[src/rtl/header_builder.sv]
// Streams fixed-format Ethernet/IPv4/UDP frames on AXI-Stream, one per descriptor.
// The header is built from parameters, the clamped length, the flow id and a running ident.
module header_builder #(
   parameter int unsigned DATA_WIDTH = 256,
   parameter int unsigned KEEP_WIDTH = DATA_WIDTH / 8,
   parameter logic [47:0] DST_MAC    = 48'h02_00_00_00_00_02,
   parameter logic [47:0] SRC_MAC    = 48'h02_00_00_00_00_01,
   parameter logic [31:0] SRC_IP     = 32'h0A000001,
   parameter logic [31:0] DST_IP     = 32'h0A000002,
   parameter logic [15:0] DST_PORT   = 16'd5000,
   parameter int unsigned MIN_LEN    = 64,
   parameter int unsigned MAX_LEN    = 1514
) (
   input  logic                  clk,
   input  logic                  rst_n,
   input  logic                  s_desc_valid,
   output logic                  s_desc_ready,
   input  logic [15:0]           s_desc_pk_len,
   input  logic [7:0]            s_desc_flow_id,
   output logic [DATA_WIDTH-1:0] m_axis_tdata,
   output logic [KEEP_WIDTH-1:0] m_axis_tkeep,
   output logic                  m_axis_tvalid,
   output logic                  m_axis_tlast,
   input  logic                  m_axis_tready,
   output logic [31:0]           pkt_count
);

   typedef enum logic [0:0] {StIdle, StSend} state_e;

   localparam logic [KEEP_WIDTH-1:0] KeepOne = KEEP_WIDTH'(1);

   state_e      state_q, state_d;
   logic [15:0] len_q, len_d;
   logic [7:0]  flow_q, flow_d;
   logic [15:0] beat_q, beat_d;
   logic [15:0] ident_q, ident_d;
   logic [31:0] pkt_count_q, pkt_count_d;
   logic        ready_en_q;

   logic         desc_fire;
   logic         last_beat;
   logic [31:0]  beat_base;
   logic [31:0]  last_rem;
   logic [31:0]  byte_idx;
   logic [15:0]  clamped_len;
   logic [335:0] hdr;

   always_comb begin
      if ({16'd0, s_desc_pk_len} < MIN_LEN) begin
         clamped_len = 16'(MIN_LEN);
      end else if ({16'd0, s_desc_pk_len} > MAX_LEN) begin
         clamped_len = 16'(MAX_LEN);
      end else begin
         clamped_len = s_desc_pk_len;
      end
   end

   // Bytes 0..41 in wire order, MSB first
   assign hdr = {DST_MAC, SRC_MAC, 16'h0800, 8'h45, 8'h00, len_q - 16'd14, ident_q,
                 16'h4000, 8'h40, 8'h11, 16'h0000, SRC_IP, DST_IP, 8'h00, flow_q,
                 DST_PORT, len_q - 16'd34, 16'h0000};

   assign beat_base = 32'(beat_q) * KEEP_WIDTH;
   assign last_beat = (beat_base + KEEP_WIDTH) >= {16'd0, len_q};
   assign last_rem  = {16'd0, len_q} - beat_base;

   assign desc_fire     = s_desc_valid && s_desc_ready;
   assign s_desc_ready  = ready_en_q && (state_q == StIdle);
   assign m_axis_tvalid = (state_q == StSend);
   assign m_axis_tlast  = (state_q == StSend) && last_beat;
   assign pkt_count     = pkt_count_q;

   always_comb begin
      m_axis_tdata = '0;
      m_axis_tkeep = '0;
      byte_idx     = '0;
      if (state_q == StSend) begin
         for (int k = 0; k < int'(KEEP_WIDTH); k++) begin
            byte_idx = beat_base + 32'(k);
            // Lanes past the frame end stay zero with tkeep clear
            if (!last_beat || (32'(k) < last_rem)) begin
               m_axis_tkeep = m_axis_tkeep | (KeepOne << k);
               if (byte_idx < 32'd42) begin
                  m_axis_tdata = m_axis_tdata |
                     (DATA_WIDTH'(8'(hdr >> (8 * (32'd41 - byte_idx)))) << (8 * k));
               end else begin
                  m_axis_tdata = m_axis_tdata | (DATA_WIDTH'(byte_idx[7:0]) << (8 * k));
               end
            end
         end
      end
   end

   always_comb begin
      state_d     = state_q;
      len_d       = len_q;
      flow_d      = flow_q;
      beat_d      = beat_q;
      ident_d     = ident_q;
      pkt_count_d = pkt_count_q;
      unique case (state_q)
         StIdle: begin
            if (desc_fire) begin
               len_d   = clamped_len;
               flow_d  = s_desc_flow_id;
               beat_d  = '0;
               state_d = StSend;
            end
         end
         StSend: begin
            if (m_axis_tready) begin
               if (last_beat) begin
                  state_d     = StIdle;
                  ident_d     = ident_q + 16'd1;
                  pkt_count_d = pkt_count_q + 32'd1;
               end else begin
                  beat_d = beat_q + 16'd1;
               end
            end
         end
         default: state_d = StIdle;
      endcase
   end

   always_ff @(posedge clk or negedge rst_n) begin
      if (!rst_n) begin
         state_q     <= StIdle;
         len_q       <= '0;
         flow_q      <= '0;
         beat_q      <= '0;
         ident_q     <= '0;
         pkt_count_q <= '0;
         ready_en_q  <= 1'b0;
      end else begin
         state_q     <= state_d;
         len_q       <= len_d;
         flow_q      <= flow_d;
         beat_q      <= beat_d;
         ident_q     <= ident_d;
         pkt_count_q <= pkt_count_d;
         ready_en_q  <= 1'b1;
      end
   end

endmodule
[config.mk]
export PLATFORM = asap7
export DESIGN_NAME = header_builder
export DESIGN_NICKNAME = d
export VERILOG_FILES = /design/src/rtl/header_builder.sv
export SDC_FILE = /design/constraint.sdc
export NUM_CORES = 1
export LEC_CHECK = 0
export ABC_AREA = 1
export BUFFER_PORTS_ARGS = -buffer_cell BUFx2_ASAP7_75t_R
export CORE_AREA = 1 1 16.9 21
export CORNER = TC
export DETAILED_ROUTE_END_ITERATION = 6
export DIE_AREA = 0 0 17.9 22
export HOLD_SLACK_MARGIN = 12.0
export PLACE_DENSITY = 0.69
export SLEW_MARGIN = 30
export SYNTH_ARGS = -nofsm -noshare
export SYNTH_HDL_FRONTEND = slang
export SYNTH_SLANG_ARGS = --single-unit
[constraint.sdc]
# times in ps, capacitances in fF
create_clock -name clk -period 610 [get_ports clk]
set_input_delay 61 -clock clk [delete_from_list [all_inputs] [get_ports clk]]
set_output_delay 61 -clock clk [all_outputs]
set_load 1 [all_outputs]
==> impl_metrics.env, run 1 <==
export IMPL_finalHoldViolations=0
export IMPL_clock_sinks=85
export IMPL_postCtsSetupBuffers=0
export IMPL_cts_htree_levels=3
export IMPL_die_h_um=22
export IMPL_rows=73
export IMPL_rrSetupSlack_ps=128
export IMPL_worst_pin_slew_ps=183
export IMPL_first_global_vias=9550
export IMPL_clkLatencyLatePin_ps=66
export IMPL_ant_nets=0
export IMPL_avgRoutedWirePerCell_um=2.18
export IMPL_period_minus_slack_ps=579
export IMPL_maxSlewHeadroom_pct=42.7
export IMPL_die_width_um=17.9
export IMPL_core_sq_um=312
export IMPL_setup_ws_ps=31.0
export IMPL_grt_pass1_wl_um=5150
export IMPL_fin_skew_ps=5.58
export IMPL_power_density_nw_per_um2=10300
export IMPL_crit_path_end_kind="output port"
export IMPL_ir_drop_v=0.00548
export IMPL_hold_depth=3
export IMPL_reg2reg_depth=7
export IMPL_path_max_fanout=79
export IMPL_crit_type="flip-flop to output port"
export IMPL_grt_use_total_pct=10.2
export IMPL_io_pins=351
export IMPL_dieArea_sq_um=394
export IMPL_synth_cell_types=37
export IMPL_grt_max_degree=80
export IMPL_cts_tree="built"
export IMPL_detail_route_wirelength_um=3420
export IMPL_syn_area_per_cell_sq_um=0.116
export IMPL_timing_hold_ws_ps=18.5
export IMPL_hold_path_class="primary input to flip-flop"
export IMPL_finalNonFillerCells=1570
export IMPL_drt_initial_drc_count=163
export IMPL_dp_cells=1545
export IMPL_antenna_cells=0
export IMPL_ys_ff_latch=85
export IMPL_seqCellArea_sq_um=32.2
export IMPL_total_power_w=0.00157
export IMPL_maxCapViolations=0
export IMPL_routed_via_count=10300
export IMPL_place_congestion=0.602
export IMPL_multiInputGateArea_sq_um=78.7
export IMPL_cts_buffers=9
export IMPL_yosysWarningCount=1
export IMPL_initial_utilization_pct=41.7
export IMPL_clock_path_buffers=2
export IMPL_dr_pass1_iters=3
export IMPL_grt_overflow=0
export IMPL_port_buffers=297
export IMPL_route_detailed_drc=0
export IMPL_finalNetCount=1447
export IMPL_rsz0062_at_grt="false"
export IMPL_synthCells=1118
export IMPL_viasPerCell=6.58
export IMPL_syn2layout_area_growth_pct=17.4
export IMPL_finalCritPeriodShare_pct=94.9
export IMPL_num_fill_cells=1744
export IMPL_crit_path_start_kind="flip-flop"
export IMPL_finalMaxSlewViolations=0
export IMPL_syn_cell_area_sq_um=130
export IMPL_worst_ep_arrival_time_ps=518
export IMPL_worstPathRequired_ps=549
export IMPL_cts_root_buf="BUFx4"
export IMPL_clkSlewWorstSetupHoldPaths_ps=26
export IMPL_timing_fmax_ghz=1.73
export IMPL_status="finished, final reports clean"
export IMPL_yosysSeqAreaShare_pct=24.8
export IMPL_dp_worst_setup_slack_ps=119
export IMPL_setup_tns_final_ps=0
export IMPL_drive_gt1_share_pct=32.9
export IMPL_setup_violations=0
export IMPL_leakage_nw=118
export IMPL_dp_final_hpwl_um=2810
-- through the flow --
stage / cell area, sq um / util (%)
finish: 153 / 49.0
global route: 153 / 49.0
floorplan: 136 / -
detailed placement: 150 / 48.2
global placement: 150 / 48.2
CTS: 152 / 48.9
-- area by class of cell --
type,instances,area share [%]
clock buffers,14,1.06
clock inverters,2,0.115
inverters,122,3.53
multi-input cells,736,51.5
flip-flops and latches,85,21.1
well taps,146,2.79
tie cells,139,3.98
repair buffers,326,15.9
-- repair_timing --
item	in CTS	in global routing
hold buffers	4	5
hold endpoints to repair	4	5
resized for setup	0	0
-- report_power, final --
part | switching, W | total (W) | internal (W)
Sequential | 0.0000553 | 0.000216 | 0.000161
Clock | 0.0000570 | 0.000106 | 0.0000492
Combinational | 0.000719 | 0.00125 | 0.000530
Total | 0.000832 | 0.00157 | 0.000740
-- cell families after synthesis --
family / Yosys count / synth area share, %
and+or+nand+nor: 388 / 28.2
buffers and inverters: 295 / 14.7
AOI/OAI and AO/OA: 285 / 24.5
DFF: 85 / 24.8
xor gates and xnor gates: 62 / 7.65
other: 2 / 0.0672
adders and majority gates: 1 / 0.101
-- critical path: stages (launching register included) --
cell and delay (ps):
DFFASRHQNx1 78, BUFx3 47, XNOR2x2 46, OAI21x1 11, AOI21x1 23, NAND2x1 18
NAND2x1 13, NOR3x1 18, NAND2x2 21, OAI21x1 22, BUFx10 47, NOR2x1 44
BUFx2 32
-- cell usage after synthesis --
| library cell | n | area [sq um] |
|---|---|---|
| NAND2x1 | 155 | 13.6 |
| BUFx2 | 141 | 10.3 |
| AOI21x1 | 134 | 15.6 |
| NOR2x1 | 124 | 10.8 |
| INVx1 | 119 | 5.21 |
| DFFASRHQNx1 | 85 | 32.2 |
| OAI21x1 | 67 | 7.81 |
| XOR2x2 | 57 | 9.14 |
| AO21x1 | 42 | 3.67 |
| OA21x2 | 28 | 2.86 |
| AND2x2 | 25 | 2.19 |
| AND3x1 | 20 | 1.75 |
| BUFx3 | 17 | 1.49 |
| NOR3x1 | 17 | 2.73 |
| OR3x1 | 15 | 1.31 |
| NAND3x1 | 12 | 1.92 |
| AOI22x1 | 9 | 1.31 |
| BUFx6f | 8 | 1.17 |
| BUFx4f | 7 | 0.816 |
| AND4x1 | 5 | 0.510 |
| OR4x1 | 5 | 0.510 |
| NAND2x2 | 4 | 0.583 |
| XNOR2x2 | 4 | 0.642 |
| AO32x1 | 3 | 0.350 |
| INVx2 | 2 | 0.117 |
| NOR2x2 | 2 | 0.292 |
| AND2x4 | 1 | 0.146 |
| AND5x1 | 1 | 0.117 |
| INVx3 | 1 | 0.0729 |
| MAJx2 | 1 | 0.131 |
| OA211x2 | 1 | 0.117 |
| OAI22x1 | 1 | 0.146 |
| OR2x2 | 1 | 0.0875 |
| OR5x1 | 1 | 0.117 |
| TIEHIx1 | 1 | 0.0437 |
| TIELOx1 | 1 | 0.0437 |
| XNOR2x1 | 1 | 0.175 |
-- worst paths after layout --
check / start / to
max reg2reg: m_axis_tvalid / beat_q[5]
min in group asynchronous: rst_n / pkt_count[26]
min reg2reg: beat_q[10] / beat_q[10]
max: beat_q[1] / m_axis_tdata[252]
max in group asynchronous: rst_n / flow_q[4]
min: m_axis_tready / m_axis_tvalid
-- registers in the layout, indices dropped and copies added (netlist names) --
signal         cells
len_q             11
pkt_count         32
ready_en_q         1
m_axis_tvalid      1
beat_q            16
ident_q           16
flow_q             8
-- placed cells by master, fill, tap and decap left out, types with 9 or more instances in the layout --
cell type | synthesis | final
OR3x1 | 15 | 15
XOR2x2 | 57 | 57
BUFx4 | 0 | 9
BUFx3 | 17 | 18
TIELOx1 | 1 | 53
AO21x1 | 42 | 42
AND3x1 | 20 | 20
INVx1 | 119 | 119
NAND2x1 | 155 | 155
NOR2x1 | 124 | 124
AND2x2 | 25 | 25
BUFx2 | 141 | 307
OAI21x1 | 67 | 67
TIEHIx1 | 1 | 86
NOR3x1 | 17 | 17
OA21x2 | 28 | 28
AOI21x1 | 134 | 134
DFFASRHQNx1 | 85 | 85
NAND3x1 | 12 | 12
AOI22x1 | 9 | 9
-- per-layer routing --
layer	track usage, %	wire (um)
M5	2.48	124
M3	22.2	1740
M2	20.9	1160
M6	0	0
M7	0	0
M4	3.55	403
Power figures use the tool's default switching activity.
==> inputs of run 2 (changes only) <==
--- a/config.mk
+++ b/config.mk
@@ -11,6 +11,7 @@
 export CORNER = TC
 export DETAILED_ROUTE_END_ITERATION = 6
 export DIE_AREA = 0 0 17.9 22
+export GPL_TIMING_DRIVEN = 0
 export HOLD_SLACK_MARGIN = 12.0
 export PLACE_DENSITY = 0.69
 export SLEW_MARGIN = 30
==> impl_metrics.env, run 2 (synthesis results as in run 1) <==
export IMPL_syn2layout_area_growth_pct=26.6
export IMPL_grt_overflow=0
export IMPL_detail_route_wirelength_um=3690
export IMPL_timing_hold_ws_ps=15.4
export IMPL_setup_tns_final_ps=0
export IMPL_layout_common_cells="BUFx2, NAND2x1, AOI21x1"
export IMPL_route_detailed_drc=0
export IMPL_wl_m3_um=1880
export IMPL_clock_path_buffers=2
export IMPL_dieArea_sq_um=394
export IMPL_wl_m4_um=415
export IMPL_worst_pin_slew_ps=122
export IMPL_ant_nets=0
export IMPL_avgRoutedWirePerCell_um=2.14
export IMPL_reg2reg_depth=13
export IMPL_cts_tree="built"
export IMPL_power_frac_seq_pct=11.0
export IMPL_ir_drop_v=0.00666
export IMPL_clock_sinks=85
export IMPL_grt_max_degree=32
export IMPL_period_minus_slack_ps=569
export IMPL_dr_pass1_iters=4
export IMPL_hold_path_class="primary input to flip-flop"
export IMPL_rsz0062_at_grt="false"
export IMPL_setup_violations=0
export IMPL_path_max_fanout=10
export IMPL_die_h_um=22
export IMPL_status="finished, final reports clean"
export IMPL_dp_final_hpwl_um=3120
export IMPL_antenna_cells=0
export IMPL_viasPerCell=6.35
export IMPL_largest_reg_flops=32
export IMPL_grt_use_total_pct=10.8
export IMPL_finalHoldViolations=0
export IMPL_fin_skew_ps=5.04
export IMPL_maxCapViolations=0
export IMPL_maxSlewHeadroom_pct=61.9
export IMPL_finalMaxSlewViolations=0
export IMPL_p_int_w=0.000827
export IMPL_postCtsSetupBuffers=0
export IMPL_core_sq_um=312
export IMPL_hold_depth=2
export IMPL_initial_utilization_pct=41.7
export IMPL_layout_commonest_cell="BUFx2"
export IMPL_worstPathRequired_ps=549
export IMPL_clkPwrFrac_pct=5.8
export IMPL_rows=73
export IMPL_swShare_pct=51.5
export IMPL_placed_area_sq_um=163
export IMPL_drt_initial_drc_count=142
export IMPL_cts_htree_levels=3
export IMPL_finalCritPeriodShare_pct=93.3
export IMPL_grt_pass1_wl_um=5430
export IMPL_crit_path_start_kind="flip-flop"
export IMPL_dp_cells=1700
export IMPL_dp_worst_setup_slack_ps=121
export IMPL_die_width_um=17.9
export IMPL_switching_power_w=0.000879
export IMPL_finalNonFillerCells=1721
export IMPL_io_pins=351
export IMPL_wl_m2_um=1240
export IMPL_combPwrFrac_pct=83.3
export IMPL_crit_type="flip-flop to output port"
export IMPL_worst_ep_arrival_time_ps=508
export IMPL_cts_buffers=9
export IMPL_clkLatencyLatePin_ps=66
export IMPL_stdcell_area_sq_um=165
export IMPL_routed_via_count=10900
export IMPL_clkSlewWorstSetupHoldPaths_ps=27
export IMPL_power_density_nw_per_um2=10400
export IMPL_timing_fmax_ghz=1.76
export IMPL_leakage_nw=137
export IMPL_place_congestion=0.622
export IMPL_finalNetCount=1599
export IMPL_first_global_vias=10200
export IMPL_crit_path_end_kind="output port"
export IMPL_cts_root_buf="BUFx4"
export IMPL_drive_gt1_share_pct=39.4
export IMPL_setup_ws_ps=41.2
export IMPL_port_buffers=297
-- run 2: changes by cell type in the layout (fill, tap and decap cells not counted), sizes merged --
cell	delta
BUF	+149
INV	+2
-- run 2: path summary, 6_finish.rpt --
check                             startpoint                end  slack (ps)
max                                beat_q[1]  m_axis_tdata[219]          41
min in group asynchronous              rst_n      pkt_count[20]          21
min reg2reg                       beat_q[14]         beat_q[14]          63
max reg2reg                        beat_q[2]        ident_q[10]         212
min                        s_desc_flow_id[5]          flow_q[5]          15
max in group asynchronous              rst_n          flow_q[5]         509
-- run 2: layout make-up --
type                       count  area (sq um)
timing repair buffer         305          22.8
multi-input combinational    736          78.7
clock inverter                 4         0.394
tap                          146          4.26
inverter                     122          5.39
sequential                    85          32.2
tie                          139          6.08
fill                        1812           147
buffer                       173          13.7
clock buffer                  11          1.20
-- run 2: layer usage --
layer / up-vias / global-route usage, % / share of wire (%)
M1: 4217 / - / -
M2: 5882 / 21.9 / 34
M3: 685 / 23.7 / 51
M4: 145 / 3.78 / 11
M5: 0 / 2.85 / 4.0
M6: 0 / 0 / 0
M7: - / 0 / 0
-- run 2: power by group through the flow --
stage	combinational [W]	sequential (W)	clock [W]
2_1_floorplan	0.000953	0.000188	0
3_3_place_gp	0.00142	0.000191	0
3_5_place_dp	0.00143	0.000191	0
4_1_cts	0.00143	0.000187	0.000100
5_1_grt	0.00149	0.000189	0.000104
6_report	0.00142	0.000187	0.0000984
-- run 2: repair_timing --
action / in CTS / in global routing
gates resized for setup: 0 / 0
hold buffers: 4 / 2
endpoints found under the hold margin: 31 / 2
-- run 2: through the flow --
stage	power [W]	utilization, %
finish	0.00171	52.8
global route	0.00178	52.8
CTS	0.00172	52.8
detailed placement	0.00162	52.2
global placement	0.00161	52.0
floorplan	0.00114	-
-- run 2: critical path: stages, from the launching register on --
cell and delay [ps]:
DFFASRHQNx1 61, BUFx4f 27, INVx1 29, OR3x1 41
OR4x1 37, NOR2x1 31, NAND2x1 40, INVx2 37
BUFx2 54, AOI21x1 31, BUFx2 29, BUFx2 19
==> inputs of run 3 (changes only) <==
--- a/config.mk
+++ b/config.mk
@@ -7,14 +7,13 @@
 export LEC_CHECK = 0
 export ABC_AREA = 1
 export BUFFER_PORTS_ARGS = -buffer_cell BUFx2_ASAP7_75t_R
-export CORE_AREA = 1 1 16.9 21
+export CORE_AREA = 1 1 15.6 19.4
 export CORNER = TC
 export DETAILED_ROUTE_END_ITERATION = 6
-export DIE_AREA = 0 0 17.9 22
+export DIE_AREA = 0 0 16.6 20.4
 export GPL_TIMING_DRIVEN = 0
 export HOLD_SLACK_MARGIN = 12.0
-export PLACE_DENSITY = 0.69
-export SLEW_MARGIN = 30
+export PLACE_DENSITY = 0.79
 export SYNTH_ARGS = -nofsm -noshare
 export SYNTH_HDL_FRONTEND = slang
 export SYNTH_SLANG_ARGS = --single-unit
==> impl_metrics.env, run 3 (synthesis results as in run 1) <==
export IMPL_finalCritPeriodShare_pct=92.3
export IMPL_layout_commonest_cell="BUFx2"
export IMPL_clock_sinks=85
export IMPL_crit_path_start_kind="flip-flop"
export IMPL_combPwrFrac_pct=82.7
export IMPL_grt_busiest_layer="M3"
export IMPL_setup_violations=0
export IMPL_io_pins=351
export IMPL_dp_cells=1687
export IMPL_period_minus_slack_ps=563
export IMPL_cp_top_family="buffers and inverters"
export IMPL_detail_route_wirelength_um=3520
export IMPL_clock_path_buffers=2
export IMPL_cp_slowest_cell="DFFASRHQNx1"
export IMPL_timing_fmax_ghz=1.78
export IMPL_grt_use_total_pct=12.3
export IMPL_dieArea_sq_um=339
export IMPL_seqCellArea_sq_um=32.2
export IMPL_power_frac_seq_pct=10.9
export IMPL_multiInputGateArea_sq_um=78.7
export IMPL_maxSlewHeadroom_pct=52.3
export IMPL_dp_final_hpwl_um=2990
export IMPL_clkLatencyLatePin_ps=69
export IMPL_rsz0062_at_grt="false"
export IMPL_layout_common_cells="BUFx2, NAND2x1, AOI21x1"
export IMPL_setup_ws_ps=46.7
export IMPL_dr_pass1_iters=4
export IMPL_die_h_um=20.4
export IMPL_finalNetCount=1602
export IMPL_maxCapViolations=0
export IMPL_avgRoutedWirePerCell_um=2.06
export IMPL_rows=67
export IMPL_routed_via_count=11000
export IMPL_syn2layout_area_growth_pct=26.8
export IMPL_drive_gt1_share_pct=39.5
export IMPL_grt_overflow=0
export IMPL_crit_path_end_kind="output port"
export IMPL_switching_power_w=0.000886
export IMPL_port_buffers=297
export IMPL_hold_path_class="primary input to flip-flop"
export IMPL_clkPwrFrac_pct=6.3
export IMPL_swShare_pct=51.8
export IMPL_ant_nets=0
export IMPL_cp_slowest_stage_delay_ps=63
export IMPL_p_int_w=0.000823
export IMPL_dp_worst_setup_slack_ps=127
export IMPL_grtUsagem3_pct=26.4
export IMPL_path_common_cell="BUFx2"
export IMPL_path_max_fanout=10
export IMPL_finalHoldViolations=0
export IMPL_worstPathCellList="BUFx4f, INVx1, OR3x1, OR4x1, NOR2x1, NAND2x1, INVx2, BUFx2, AOI21x1, BUFx2, BUFx2"
export IMPL_postCtsSetupBuffers=0
export IMPL_route_detailed_drc=0
export IMPL_fin_skew_ps=7.31
export IMPL_first_global_vias=10100
export IMPL_worst_ep_arrival_time_ps=502
export IMPL_drt_initial_drc_count=242
export IMPL_critPathBufInv=6
export IMPL_die_width_um=16.6
export IMPL_cts_buffers=9
export IMPL_clkSlewWorstSetupHoldPaths_ps=32
export IMPL_largest_reg_flops=32
export IMPL_finalMaxSlewViolations=0
export IMPL_finalNonFillerCells=1713
export IMPL_worstPathRequired_ps=549
export IMPL_status="finished, final reports clean"
export IMPL_leakage_nw=137
export IMPL_cts_htree_levels=3
export IMPL_setup_tns_final_ps=0
export IMPL_core_sq_um=263
export IMPL_gr_usage_m2_pct=24.9
export IMPL_viasPerCell=6.41
export IMPL_ir_drop_v=0.00409
export IMPL_gr_usage_m4_pct=4.33
export IMPL_cts_tree="built"
export IMPL_cts_root_buf="BUFx4"
export IMPL_initial_utilization_pct=49.5
export IMPL_num_fill_cells=1582
export IMPL_antenna_cells=0
export IMPL_grt_max_degree=48
export IMPL_worst_pin_slew_ps=153
export IMPL_power_density_nw_per_um2=10400
export IMPL_place_congestion=0.611
export IMPL_grt_pass1_wl_um=5350
export IMPL_crit_type="flip-flop to output port"
## run 3: area by class of cell
cell class                 instances  area share, %
sequential                        85           19.5
tie                              139           3.68
tap                              134           2.37
timing repair buffer             308           13.8
clock buffer                       9          0.557
clock inverter                     7          0.777
inverter                         122           3.27
buffer                           173           8.33
multi-input combinational        736           47.7
## run 3: through the flow
stage | area [sq um] | hold WS (ps) | util [%] | power, W
after floorplan | 136 | 39.8 | - | 0.00114
after global placement | 162 | 62.7 | 61.5 | 0.00159
after detailed placement | 162 | 62.9 | 61.7 | 0.00161
after CTS | 165 | 13.2 | 62.8 | 0.00171
after global routing | 165 | 12.6 | 62.8 | 0.00178
final | 165 | 15.1 | 62.8 | 0.00171
## run 3: final timing paths
path                                  start           endpoint  slack [ps]  cells after the start
min in group asynchronous             rst_n          beat_q[8]          20                      2
max in group asynchronous             rst_n      pkt_count[28]         489                      3
min reg2reg                      beat_q[10]         beat_q[10]          62                      1
max                               beat_q[1]  m_axis_tdata[235]          47                     11
max reg2reg                       beat_q[2]       pkt_count[7]         211                     13
min                        s_desc_pk_len[0]           len_q[0]          15                      2
## run 3: what timing repair did
action / CTS / global route
hold buffers: 9 / 1
endpoints found under the hold margin: 29 / 1
gates resized for setup: 0 / 0
## run 3: per-layer routing
metal	wire length, um	up-vias
M6	0	0
M2	1140	5799
M5	202	0
M4	421	169
M7	0	-
M1	-	4224
M3	1760	784
## run 3: power by group through the flow
stage	combinational, W	clock [W]	sequential, W
final	0.00141	0.000108	0.000187
after global routing	0.00148	0.000113	0.000189
after CTS	0.00142	0.000109	0.000187
after detailed placement	0.00142	0	0.000191
after global placement	0.00140	0	0.000190
after floorplan	0.000953	0	0.000188
